==> config.mk <==
export PLATFORM = asap7
export DESIGN_NAME = fifo_stream_reader
export DESIGN_NICKNAME = d
export VERILOG_FILES = /design/src/rtl/fifo_pkg.sv /design/src/rtl/fifo_stream_reader_if.sv /design/src/rtl/fifo_skid_buf.sv /design/src/rtl/fifo_stream_reader.sv
export SDC_FILE = /design/constraint.sdc
export NUM_CORES = 1
export LEC_CHECK = 0
export ABC_AREA = 0
export BUFFER_PORTS_ARGS = -buffer_cell BUFx2_ASAP7_75t_R
export CORE_UTILIZATION = 32
export CORNER = BC
export CTS_CLUSTER_SIZE = 28
export DETAILED_ROUTE_END_ITERATION = 10
export PLACE_DENSITY_LB_ADDON = 0.25
export SKIP_LAST_GASP = 1
export SYNTH_ARGS = -nofsm -noshare
export SYNTH_HDL_FRONTEND = slang
export SYNTH_HIERARCHICAL = 1
export SYNTH_MINIMUM_KEEP_SIZE = 0
export SYNTH_SLANG_ARGS = --single-unit
==> constraint.sdc <==
# times in ps, capacitances in fF
create_clock -name clk -period 386 [get_ports clk]
set_input_delay 77.2 -clock clk [delete_from_list [all_inputs] [get_ports clk]]
set_output_delay 77.2 -clock clk [all_outputs]
set_load 3 [all_outputs]
==> src/rtl/fifo_pkg.sv <==
// Shared constants and types for the FIFO stream reader and its output buffer.
package fifo_pkg;

  localparam int DATA_W_DEF = 128;
  localparam int CNT_W_DEF  = 32;
  localparam int BUF_DEPTH  = 2;

  typedef logic [1:0] occ_t;

  localparam occ_t OCC_EMPTY = 2'd0;
  localparam occ_t OCC_FULL  = 2'd2;

  // Buffer level after this cycle if no new read is issued (push from infl minus pop).
  function automatic logic [2:0] fill_level(occ_t occ, logic infl, logic pop);
    return {1'b0, occ} + {2'b0, infl} - {2'b0, pop};
  endfunction

endpackage

==> src/rtl/fifo_stream_reader_if.sv <==
// Connection between the read controller and its 2-entry output buffer.
interface fifo_stream_reader_if
  import fifo_pkg::*;
#(
  parameter int DATA_W = DATA_W_DEF
);

  // push writes push_data at the tail this cycle; pop removes the head this
  // cycle (ignored when empty); flush empties the buffer and wins over both.
  logic              push;
  logic [DATA_W-1:0] push_data;
  logic              pop;
  logic              flush;
  occ_t              occ;
  logic [DATA_W-1:0] head_data;

  modport master (output push, push_data, pop, flush, input occ, head_data);
  modport slave  (input push, push_data, pop, flush, output occ, head_data);

endinterface

==> src/rtl/fifo_skid_buf.sv <==
// Two-entry in-order output buffer: head feeds the stream, tail absorbs the word in flight.
module fifo_skid_buf
  import fifo_pkg::*;
#(
  parameter int DATA_W = DATA_W_DEF
) (
  input logic                 clk,
  input logic                 rst,
  fifo_stream_reader_if.slave sb
);

  occ_t              occ_q, occ_d;
  logic [DATA_W-1:0] head_q, head_d;
  logic [DATA_W-1:0] tail_q, tail_d;
  logic              do_pop;

  always_comb begin
    occ_d  = occ_q;
    head_d = head_q;
    tail_d = tail_q;
    do_pop = sb.pop && (occ_q != OCC_EMPTY);
    if (sb.flush) begin
      occ_d = OCC_EMPTY;
    end else begin
      case ({sb.push, do_pop})
        2'b10: begin
          if (occ_q == OCC_EMPTY) head_d = sb.push_data;
          else                    tail_d = sb.push_data;
          if (occ_q != OCC_FULL)  occ_d  = occ_q + 2'd1;
        end
        2'b01: begin
          head_d = tail_q;
          occ_d  = occ_q - 2'd1;
        end
        2'b11: begin
          // Level unchanged; with two entries the tail advances to head.
          if (occ_q == OCC_FULL) begin
            head_d = tail_q;
            tail_d = sb.push_data;
          end else begin
            head_d = sb.push_data;
          end
        end
        default: ;
      endcase
    end
  end

  always_ff @(posedge clk) begin
    if (rst) begin
      occ_q  <= OCC_EMPTY;
      head_q <= '0;
      tail_q <= '0;
    end else begin
      occ_q  <= occ_d;
      head_q <= head_d;
      tail_q <= tail_d;
    end
  end

  assign sb.occ       = occ_q;
  assign sb.head_data = head_q;

endmodule

==> src/rtl/fifo_stream_reader.sv <==
// Reads a 1-cycle-latency FIFO and presents its words as a valid/ready stream.
module fifo_stream_reader
  import fifo_pkg::*;
#(
  parameter int DATA_W = DATA_W_DEF,
  parameter int CNT_W  = CNT_W_DEF
) (
  input  logic              clk,
  input  logic              rst,
  output logic              o_rden,
  input  logic [DATA_W-1:0] i_rddata,
  input  logic              i_empty,
  input  logic              i_flush,
  output logic              o_valid,
  output logic [DATA_W-1:0] o_data,
  input  logic              i_ready,
  output logic [CNT_W-1:0]  o_wcnt
);

  fifo_stream_reader_if #(.DATA_W(DATA_W)) sb ();

  logic             infl_q, infl_d;
  logic [CNT_W-1:0] wcnt_q, wcnt_d;
  logic             pop;

  assign o_valid = (sb.occ != OCC_EMPTY);
  assign o_data  = sb.head_data;
  assign pop     = o_valid && i_ready;

  // A read is issued only if its word is guaranteed a free slot on arrival.
  always_comb begin
    o_rden = 1'b0;
    if (!rst && !i_empty && !i_flush && (fill_level(sb.occ, infl_q, pop) < 3'd2))
      o_rden = 1'b1;
    infl_d = o_rden;
    wcnt_d = pop ? wcnt_q + CNT_W'(1) : wcnt_q;
  end

  always_ff @(posedge clk) begin
    if (rst) begin
      infl_q <= 1'b0;
      wcnt_q <= '0;
    end else begin
      infl_q <= infl_d;
      wcnt_q <= wcnt_d;
    end
  end

  assign sb.push      = infl_q && !i_flush;
  assign sb.push_data = i_rddata;
  assign sb.pop       = pop;
  assign sb.flush     = i_flush;
  assign o_wcnt       = wcnt_q;

  fifo_skid_buf #(.DATA_W(DATA_W)) u_buf (
    .clk (clk),
    .rst (rst),
    .sb  (sb)
  );

endmodule

==> results of run 1 <==
## per-layer routing
layer / vias up / GRT usage
M5: 0 / 0.0205
M2: 7294 / 0.184
M7: - / 0
M4: 185 / 0.0209
M3: 649 / 0.136
M1: 5172 / -
M6: 0 / 0
## kinds of logic after synthesis
| kind of cell | count (synthesis) |
|---|---|
| xor gates and xnor gates | 20 |
| DFF | 291 |
| buffers and inverters | 295 |
| AOI/OAI and AO/OA | 408 |
| and+or+nand+nor | 358 |
## critical path, cell delays in order, from the launching register on
cell and delay [ps]:
DFFHQNx1 58, INVx3 17, OAI21x1 21, INVx1 24, INVx1 20, AO211x2 56, BUFx3 41, NAND2x1 9
OA211x2 27, AOI211x1 11
## where the power goes
part / switching (W) / total [W] / leakage (nW) / internal, W
logic: 0.0000818 / 0.000145 / 80.7 / 0.0000628
clock network: 0.000426 / 0.000838 / 6.01 / 0.000412
registers: 0.00000843 / 0.00116 / 48.0 / 0.00115
total: 0.000516 / 0.00214 / 135 / 0.00163
## flip-flops by register name (all words and copies together), names as in the netlist
| register | count |
|---|---|
| u_buf/sb.head_data | 128 |
| u_buf/tail_q | 128 |
| u_buf/sb.occ | 2 |
| o_wcnt | 32 |
| infl_q | 1 |
## layout by cell type (no fill, tap or decap), drive strengths merged
cell      n
OA211   255
NOR2      3
OR2       7
AND4      2
AO21      9
DFFHQN  291
AOI211  128
OA21      1
AO211     1
XNOR2    20
BUF     353
OR5      12
AND3     14
INV     178
OR3      20
OR4      16
AND2     22
OAI21    11
AOI21     3
NAND2   262
## final cells by class
| class | count | area share |
|---|---|---|
| multi-input combinational | 786 | 0.411 |
| sequential | 291 | 0.385 |
| timing repair buffer | 333 | 0.117 |
| inverter | 169 | 0.0338 |
| clock buffer | 20 | 0.0249 |
| tap | 182 | 0.0241 |
| clock inverter | 9 | 0.00357 |
## through the flow
step,cells,worst slack (ps)
global placement,1761,76.2
CTS,1790,71.1
global route,1790,54.4
finish,1790,71.0
floorplan,1372,142
detailed placement,1761,72.7
## path summary, 6_finish.rpt
check                         from                endpoint  slack (ps)  depth (start not counted)
min                        i_empty                  infl_q          30                          3
max reg2reg        u_buf/sb.occ[0]  u_buf/sb.head_data[22]          71                          9
max                u_buf/sb.occ[0]  u_buf/sb.head_data[22]          71                          9
min reg2reg  u_buf/sb.head_data[8]   u_buf/sb.head_data[8]          40                          1
==> summary.md, run 1 <==
| Metric | Value |
|---|---|
| Status | `finished, final reports clean` |
| Post-Route Skew | `6.19 ps` |
| # nets final | `1731` |
| Crit path launch type | `flop` |
| CTS Root Cell | `BUFx8` |
| Overall Power | `0.00214 W` |
| Area Overhead vs Synth | `11.8%` |
| # port buffers | `294` |
| Most instantiated library cell after synthesis | `DFFHQNx1` |
| Global-route wire length before repair | `6990 um` |
| Cell Area, Synth | `197 um2` |
| Setup tns final | `0 ps` |
| Post-CTS Setup Bufs | `0` |
| Maximum net fanout on the critical path | `24` |
| Routed wl M3 | `2000 um` |
| Flops & latches, synth | `291` |
| Die area | `719 um2` |
| Clock Latency Late Sink | `67 ps` |
| Crit path DAT | `364 ps` |
| RSZ-0062 raised after global routing | `false` |
| Adder-Cell Fraction of Synth Area | `0` |
| Most frequent cells after synthesis | `DFFHQNx1 (291), NAND2x1 (262), OA211x2 (255)` |
| Post-synthesis compound-gate area fraction | `0.279` |
| Max H-tree Level | `1` |
| Slew of the pin with the lowest slew margin | `244 ps` |
| Hpwl dp | `3010 um` |
| Sequential fraction of the synthesis area | `0.431` |
| Final setup fails | `0` |
| Final Cycle Share | `0.816` |
| Final hold vios | `0` |
| Synth top area cells | `DFFHQNx1 (43%), OA211x2 (15%), NAND2x1 (12%)` |
| WL final | `4530 um` |
| Finished Cell Area | `220 um2` |
| Avg WL per Cell | `2.53 um` |
| Largest family of logic cells by synthesized area | `compound AO/OA/AOI/OAI gates` |
| Antenna Cells | `0` |
| DRT M2 WL | `2010 um` |
| Max layer used | `M5` |
| Hold Buf Count CTS | `0` |
| Clock transition at path regs | `15 ps` |
| Post-layout util | `0.362` |
| DRT Pass-1 Iters | `4` |
| Post-cts sizing count | `0` |
| Mapped Cells | `1372` |
| Drt first-iter violations | `387` |
| Post-synth ARST share | `0` |
| Filler cells | `2756` |
| Mean Syn Cell Area | `0.144 um2` |
| Final Critical Period | `315 ps` |
| VDD IR max | `0.00414 V` |
| Power Density | `9740 mW/mm2` |
| Syn Nets | `1505` |
| DIE WIDTH | `26.8 um` |
| Vias per cell | `7.43` |
| Final Slew Violations | `0` |
| Total CTS buffers | `17` |
| Clock buffer depth | `3` |
| Vias | `13300` |
| Simple-gate area share of the yosys netlist | `0.164` |
| Core area | `608 um2` |
| Worst min path class | `input pin to flop` |
| Std-Cell Rows | `91` |
| GRT Total Usage | `0.0737` |
| Max cap viols | `0` |
| Vias in the first global route | `12628` |
| Synth warnings | `33` |
| Die Y-Extent | `26.8 um` |
| Worst slew margin | `0.238` |
| CTS tree | `built` |
| Main synth FF type | `DFFHQNx1` |
| Max Fclk | `3180 MHz` |
| # IOs | `295` |
| DRC | `0` |
| Routed Antenna Nets | `0` |
| CTS Sinks | `291` |
| Synth cell types | `31` |
| WL M4 | `324 um` |
| Final Wtd Congestion | `0.554` |
| Leak pwr | `135 nW` |
| WHS | `29.5 ps` |
| Grt ovf | `0` |
| Layout cell share with drive strength beyond 1 | `0.419` |
| Kind of critical path | `flop to flop` |
| Largest net degree at the start of global routing | `75` |
| Yosys top cell by area | `DFFHQNx1` |
| Placed Instance Area | `214 um2` |
| Worst path required time | `435 ps` |
| Multi-input combinational cell area | `90.6 um2` |
| Yosys top cell area share | `0.431` |
| Xor and xnor area share after synthesis | `0.0167` |
| Critical path endpoint category | `flop` |
| Initial core utilization | `0.324` |
| Sequential cell area | `84.9 um2` |
Power figures use the tool's default switching activity.
==> run 2, diff against run 1 <==
==> constraint.sdc (replaced) <==
# times in ps, capacitances in fF
create_clock -name clk -period 300 [get_ports clk]
set_input_delay 60 -clock clk [delete_from_list [all_inputs] [get_ports clk]]
set_output_delay 60 -clock clk [all_outputs]
set_load 3 [all_outputs]
==> summary.md, run 2 (same netlist as run 1, synthesis figures left out) <==
| Metric | Value |
|---|---|
| Finished Cell Area | `223 um2 (+1.2%)` |
| Hold Buf Count CTS | `0 (unchanged)` |
| Kind of critical path | `flop to output pin` |
| Final hold vios | `0 (unchanged)` |
| DIE WIDTH | `26.8 um (unchanged)` |
| Vias in the first global route | `12592 (-0.29%)` |
| Std-Cell Rows | `91 (unchanged)` |
| Max cap viols | `0 (unchanged)` |
| Avg WL per Cell | `2.51 um (-0.55%)` |
| Drt first-iter violations | `389 (+0.52%)` |
| Final Wtd Congestion | `0.556 (+0.40%)` |
| Final setup fails | `0 (unchanged)` |
| Post-cts sizing count | `0 (unchanged)` |
| Critical path endpoint category | `output pin` |
| Layout cell share with drive strength beyond 1 | `0.425 (+0.00608)` |
| Post-layout util | `0.367 (+0.00442)` |
| Max Fclk | `3580 MHz` |
| Post-CTS Setup Bufs | `0 (unchanged)` |
| Cell mode on critical path | `INVx1` |
| Clock transition at path regs | `14 ps (about the same)` |
| Global-route wire length before repair | `7010 um (+0.27%)` |
| Clock Latency Late Sink | `68 ps (about the same)` |
| Hpwl dp | `3070 um (+2.1%)` |
| Final Slew Violations | `0 (unchanged)` |
| VDD IR max | `0.00453 V (+9.3%)` |
| Crit path buf inv count | `3 (-1)` |
| Crit path DAT | `220 ps (-145 ps)` |
| RSZ-0062 raised after global routing | `false` |
| Crit path launch type | `flop` |
| DRC | `0 (unchanged)` |
| # port buffers | `294 (unchanged)` |
| Die Y-Extent | `26.8 um (unchanged)` |
| Worst slew margin | `0.187 (-0.0512)` |
| Total CTS buffers | `17 (unchanged)` |
| Vias per cell | `7.38 (-0.69%)` |
| Grt ovf | `0 (unchanged)` |
| Clock group share of total power | `0.403 (+0.012)` |
| Switching power | `0.000665 W (+29%)` |
| # nets final | `1747 (+0.92%)` |
| Most frequent cells in the layout | `BUFx2 (295), DFFHQNx1 (291), NAND2x1 (262)` |
| Worst path slowest cell | `DFFHQNx1` |
| Post-Layout Cell Count | `1807 (+0.95%)` |
| Status | `finished, final reports clean` |
| # IOs | `295 (unchanged)` |
| Largest net degree at the start of global routing | `71 (-5.3%)` |
| Initial core utilization | `0.324 (unchanged)` |
| Commonest non-fill, non-tap cell in the layout | `BUFx2` |
| Clock buffer depth | `3 (unchanged)` |
| Critical Path, Cell by Cell | `INVx1 -> INVx1 -> OA21x2 -> AO21x1 -> AND3x1 -> BUFx2` |
| Setup tns final | `0 ps (unchanged)` |
| Final Critical Period | `280 ps` |
| GRT Total Usage | `0.0740 (+0.000328)` |
| WL final | `4540 um (+0.40%)` |
| DRT Pass-1 Iters | `4 (unchanged)` |
| Die area | `719 um2 (unchanged)` |
| Post-Route Skew | `7.09 ps (+0.897 ps)` |
| Pint | `0.00215 W (+32%)` |
| Worst path required time | `240 ps (-195 ps)` |
| Routed Antenna Nets | `0 (unchanged)` |
| Antenna Cells | `0 (unchanged)` |
| CTS tree | `built` |
| Reg power frac | `0.530 (-0.012)` |
| Max H-tree Level | `1 (unchanged)` |
| Core area | `608 um2 (unchanged)` |
| Maximum net fanout on the critical path | `6 (-75%)` |
| Sw Share | `0.236 (-0.00470)` |
| CTS Root Cell | `BUFx8` |
| CTS Sinks | `291 (unchanged)` |
| Delay-heaviest family, CP | `flip-flops` |
| Power Density | `12600 mW/mm2 (+30%)` |
| Comb pwr share | `0.067 (about the same)` |
| Worst min path class | `input pin to flop` |
| Crit path largest cell delay | `51 ps (-7 ps)` |
| Vias | `13334 (+0.26%)` |
| Final Cycle Share | `0.932` |
| Dpl cells | `1777 (+0.91%)` |
| Leak pwr | `138 nW (+2.8%)` |
| Area Overhead vs Synth | `13.2%` |
| Final WS setup | `20.5 ps (-50.6 ps)` |
| Placed Instance Area | `216 um2 (+1.0%)` |
| Slew of the pin with the lowest slew margin | `260 ps (+16.4 ps)` |
| Dpl ws | `30.4 ps (-42.3 ps)` |
## run 2: cell types whose count changed in the layout (fill, tap and decap cells not counted), sizes merged
cell,delta
INV,-3
BUF,+20
## run 2: final timing paths
check        cells past startpoint  slack, ps                 endpoint               startpoint
min reg2reg                      1         40  u_buf/sb.head_data[101]  u_buf/sb.head_data[101]
max reg2reg                      9         23         u_buf/tail_q[19]          u_buf/sb.occ[1]
min                              3         10                   infl_q                  i_empty
max                              6         20                   o_rden          u_buf/sb.occ[1]
## run 2: metrics by stage
step           power, W  hold WS (ps)
5_1_grt         0.00289          6.84
3_3_place_gp    0.00174          40.1
2_1_floorplan   0.00165          39.0
3_5_place_dp    0.00174          40.0
4_1_cts         0.00284          5.58
6_report        0.00282          9.68
## run 2: tightest hold or removal path: stages
cell,delay [ps]
BUFx2,10
NOR2x1,7
AND3x1,12
## run 2: final cells by class
type / instances / area [um2]
clock buffer: 24 / 6.18
inverter: 169 / 7.44
clock inverter: 6 / 0.554
timing repair buffer: 349 / 28.0
multi-input combinational: 786 / 90.6
fill: 2775 / 385
sequential: 291 / 84.9
tap: 182 / 5.31
## run 2: power groups by stage
| stage | Sequential [W] | Clock [W] | Combinational [W] |
|---|---|---|---|
| 3_3_place_gp | 0.00154 | 0 | 0.000191 |
| 3_5_place_dp | 0.00154 | 0 | 0.000192 |
| 5_1_grt | 0.00149 | 0.00120 | 0.000200 |
| 6_report | 0.00149 | 0.00114 | 0.000190 |
| 4_1_cts | 0.00150 | 0.00116 | 0.000192 |
| 2_1_floorplan | 0.00154 | 0 | 0.000105 |
## run 2: metal layers
layer | vias up | wire, um | track usage
M1 | 5204 | - | -
M2 | 7282 | 1960 | 0.182
M3 | 676 | 2040 | 0.137
M4 | 172 | 358 | 0.0260
M5 | 0 | 182 | 0.0185
M6 | 0 | 0 | 0
M7 | - | 0 | 0
==> run 3, diff against run 2 <==
--- a/config.mk
+++ b/config.mk
@@ -12,6 +12,7 @@
 export CTS_CLUSTER_SIZE = 28
 export DETAILED_ROUTE_END_ITERATION = 10
 export PLACE_DENSITY_LB_ADDON = 0.25
+export REMOVE_ABC_BUFFERS = 1
 export SKIP_LAST_GASP = 1
 export SYNTH_ARGS = -nofsm -noshare
 export SYNTH_HDL_FRONTEND = slang
==> summary.md, run 3 (same netlist as run 1, synthesis figures left out) <==
| Metric | Value |
|---|---|
| Most frequent cells in the layout | `BUFx2 (294), DFFHQNx1 (291), NAND2x1 (262)` |
| Std-Cell Rows | `91 (unchanged)` |
| Final Slew Violations | `0 (unchanged)` |
| Vias in the first global route | `12283 (-2.5%)` |
| Final WS setup | `7.66 ps (-12.8 ps)` |
| Clock group share of total power | `0.407 (+0.004)` |
| CTS tree | `built` |
| Routed wl M3 | `2020 um (-1.0%)` |
| Critical path origin | `u_buf/sb.occ[0]` |
| Grt ovf | `0 (unchanged)` |
| Worst slew margin | `0.210 (+0.0233)` |
| CTS Sinks | `291 (unchanged)` |
| Critical Path, Cell by Cell | `INVx3 -> OAI21x1 -> INVx1 -> INVx1 -> OR2x6 -> AOI21x1 -> BUFx6f -> OA211x2 -> AOI211x1` |
| Commonest non-fill, non-tap cell in the layout | `BUFx2` |
| Crit path launch type | `flop` |
| Comb pwr share | `0.066 (about the same)` |
| WL final | `4580 um (+0.84%)` |
| DRT Pass-1 Iters | `4 (unchanged)` |
| Filler cells | `2768 (-0.25%)` |
| Vias | `13218 (-0.87%)` |
| Max H-tree Level | `1 (unchanged)` |
| Die area | `719 um2 (unchanged)` |
| Area Overhead vs Synth | `12.9%` |
| Final hold vios | `0 (unchanged)` |
| Post-Route Skew | `7.65 ps (+0.565 ps)` |
| Drt first-iter violations | `418 (+7.5%)` |
| Switching power | `0.000652 W (-2.0%)` |
| Core area | `608 um2 (unchanged)` |
| Critical path endpoint category | `flop` |
| Worst min path class | `input pin to flop` |
| Dpl ws | `20.1 ps (-10.3 ps)` |
| DIE WIDTH | `26.8 um (unchanged)` |
| Global-route wire length before repair | `7010 um (about the same)` |
| Post-cts sizing count | `0 (unchanged)` |
| Delay-heaviest family, CP | `compound AO/OA/AOI/OAI gates` |
| Post-layout util | `0.366 (-0.000888)` |
| Crit path DAT | `345 ps (+125 ps)` |
| Sw Share | `0.230 (-0.00615)` |
| Clock buffer depth | `3 (unchanged)` |
| Initial core utilization | `0.324 (unchanged)` |
| Final Critical Period | `292 ps (+12.8 ps)` |
| # nets final | `1751 (+0.23%)` |
| Total CTS buffers | `17 (unchanged)` |
| Crit path largest cell delay | `62 ps (+11 ps)` |
| Slew of the pin with the lowest slew margin | `253 ps (-7.46 ps)` |
| Reg-to-Reg Start | `u_buf/sb.occ[0]` |
| Hold_sp | `i_rddata[46]` |
| Worst path slowest cell | `OA211x2` |
| # port buffers | `294 (unchanged)` |
| Final Cycle Share | `0.974 (+0.0427)` |
| Finished Cell Area | `222 um2 (-0.24%)` |
| Dpl cells | `1781 (+0.23%)` |
| DRT M2 WL | `2020 um (+3.0%)` |
| Post-Layout Cell Count | `1806 (-0.055%)` |
| Vias per cell | `7.32 (-0.82%)` |
| Reg power frac | `0.527 (-0.003)` |
| Max Fclk | `3420 MHz (-4.4%)` |
| Final setup fails | `0 (unchanged)` |
| Placed Instance Area | `216 um2 (-0.27%)` |
| Power Density | `12800 mW/mm2 (+0.89%)` |
| Routed Antenna Nets | `0 (unchanged)` |
| Clock transition at path regs | `22 ps (+8 ps)` |
| DRC | `0 (unchanged)` |
| Pint | `0.00219 W (+1.5%)` |
| Max cap viols | `0 (unchanged)` |
| VDD IR max | `0.00424 V (-6.5%)` |
| RSZ-0062 raised after global routing | `false` |
| Avg WL per Cell | `2.54 um (+0.89%)` |
| # IOs | `295 (unchanged)` |
| Post-CTS Setup Bufs | `0 (unchanged)` |
| Layout cell share with drive strength beyond 1 | `0.425 (about the same)` |
| Hpwl dp | `3210 um (+4.3%)` |
| Clock Latency Late Sink | `68 ps (about the same)` |
| Hold Buf Count CTS | `0 (unchanged)` |
| Crit path buf inv count | `4 (+1)` |
| Cell mode on critical path | `INVx1` |
| Worst path required time | `353 ps (+113 ps)` |
| GRT Total Usage | `0.0744 (+0.000384)` |
| Antenna Cells | `0 (unchanged)` |
| Largest net degree at the start of global routing | `69 (-2.8%)` |
| Maximum net fanout on the critical path | `51 (+45)` |
| Leak pwr | `138 nW (-0.65%)` |
| Final Wtd Congestion | `0.550 (-1.1%)` |
| CTS Root Cell | `BUFx8` |
| WHS | `10.1 ps (+0.407 ps)` |
| Die Y-Extent | `26.8 um (unchanged)` |
| Status | `finished, final reports clean` |
| WL M4 | `363 um (+1.4%)` |
| Kind of critical path | `flop to flop` |
-- run 3: worst register-to-register path, delay by kind of cell (launching register included) --
family,cells,stage delay [ps]
AOI/OAI and AO/OA,4,151
buffers and inverters,4,61
and+or+nand+nor,1,20
DFF,1,45
-- run 3: final cells by class --
| class | count | area (um2) | share of cell area |
|---|---|---|---|
| multi-input cells | 786 | 90.6 | 0.407 |
| flip-flops and latches | 291 | 84.9 | 0.382 |
| repair buffers | 353 | 27.4 | 0.123 |
| inverters | 169 | 7.44 | 0.0334 |
| clock buffers | 22 | 6.43 | 0.0289 |
| well taps | 182 | 5.31 | 0.0239 |
| clock inverters | 3 | 0.350 | 0.00157 |
-- run 3: power by group through the flow --
stage,Combinational (W),Sequential (W),Clock (W)
2_1_floorplan,0.0000855,0.00154,0
3_3_place_gp,0.000189,0.00154,0
3_5_place_dp,0.000189,0.00154,0
4_1_cts,0.000190,0.00150,0.00118
5_1_grt,0.000197,0.00149,0.00122
6_report,0.000187,0.00149,0.00116
-- run 3: metal layers --
metal | GRT usage | part of all wire | vias to the layer above
M6 | 0 | 0 | 0
M4 | 0.0265 | 0.079 | 166
M1 | - | - | 5207
M3 | 0.136 | 0.44 | 640
M2 | 0.185 | 0.44 | 7205
M5 | 0.0183 | 0.039 | 0
M7 | 0 | 0 | -
-- run 3: worst paths after layout --
check                       endpoint  slack, ps  cells after the start
min                 u_buf/tail_q[46]         10                      2
max reg2reg   u_buf/sb.head_data[83]          8                      9
min reg2reg  u_buf/sb.head_data[103]         40                      1
max           u_buf/sb.head_data[83]          8                      9
-- run 3: per-stage QoR --
step                total power (W)  setup TNS (ps)
floorplan                   0.00163          -60030
global placement            0.00173               0
detailed placement          0.00173               0
CTS                         0.00286               0
global route                0.00291               0
finish                      0.00284               0
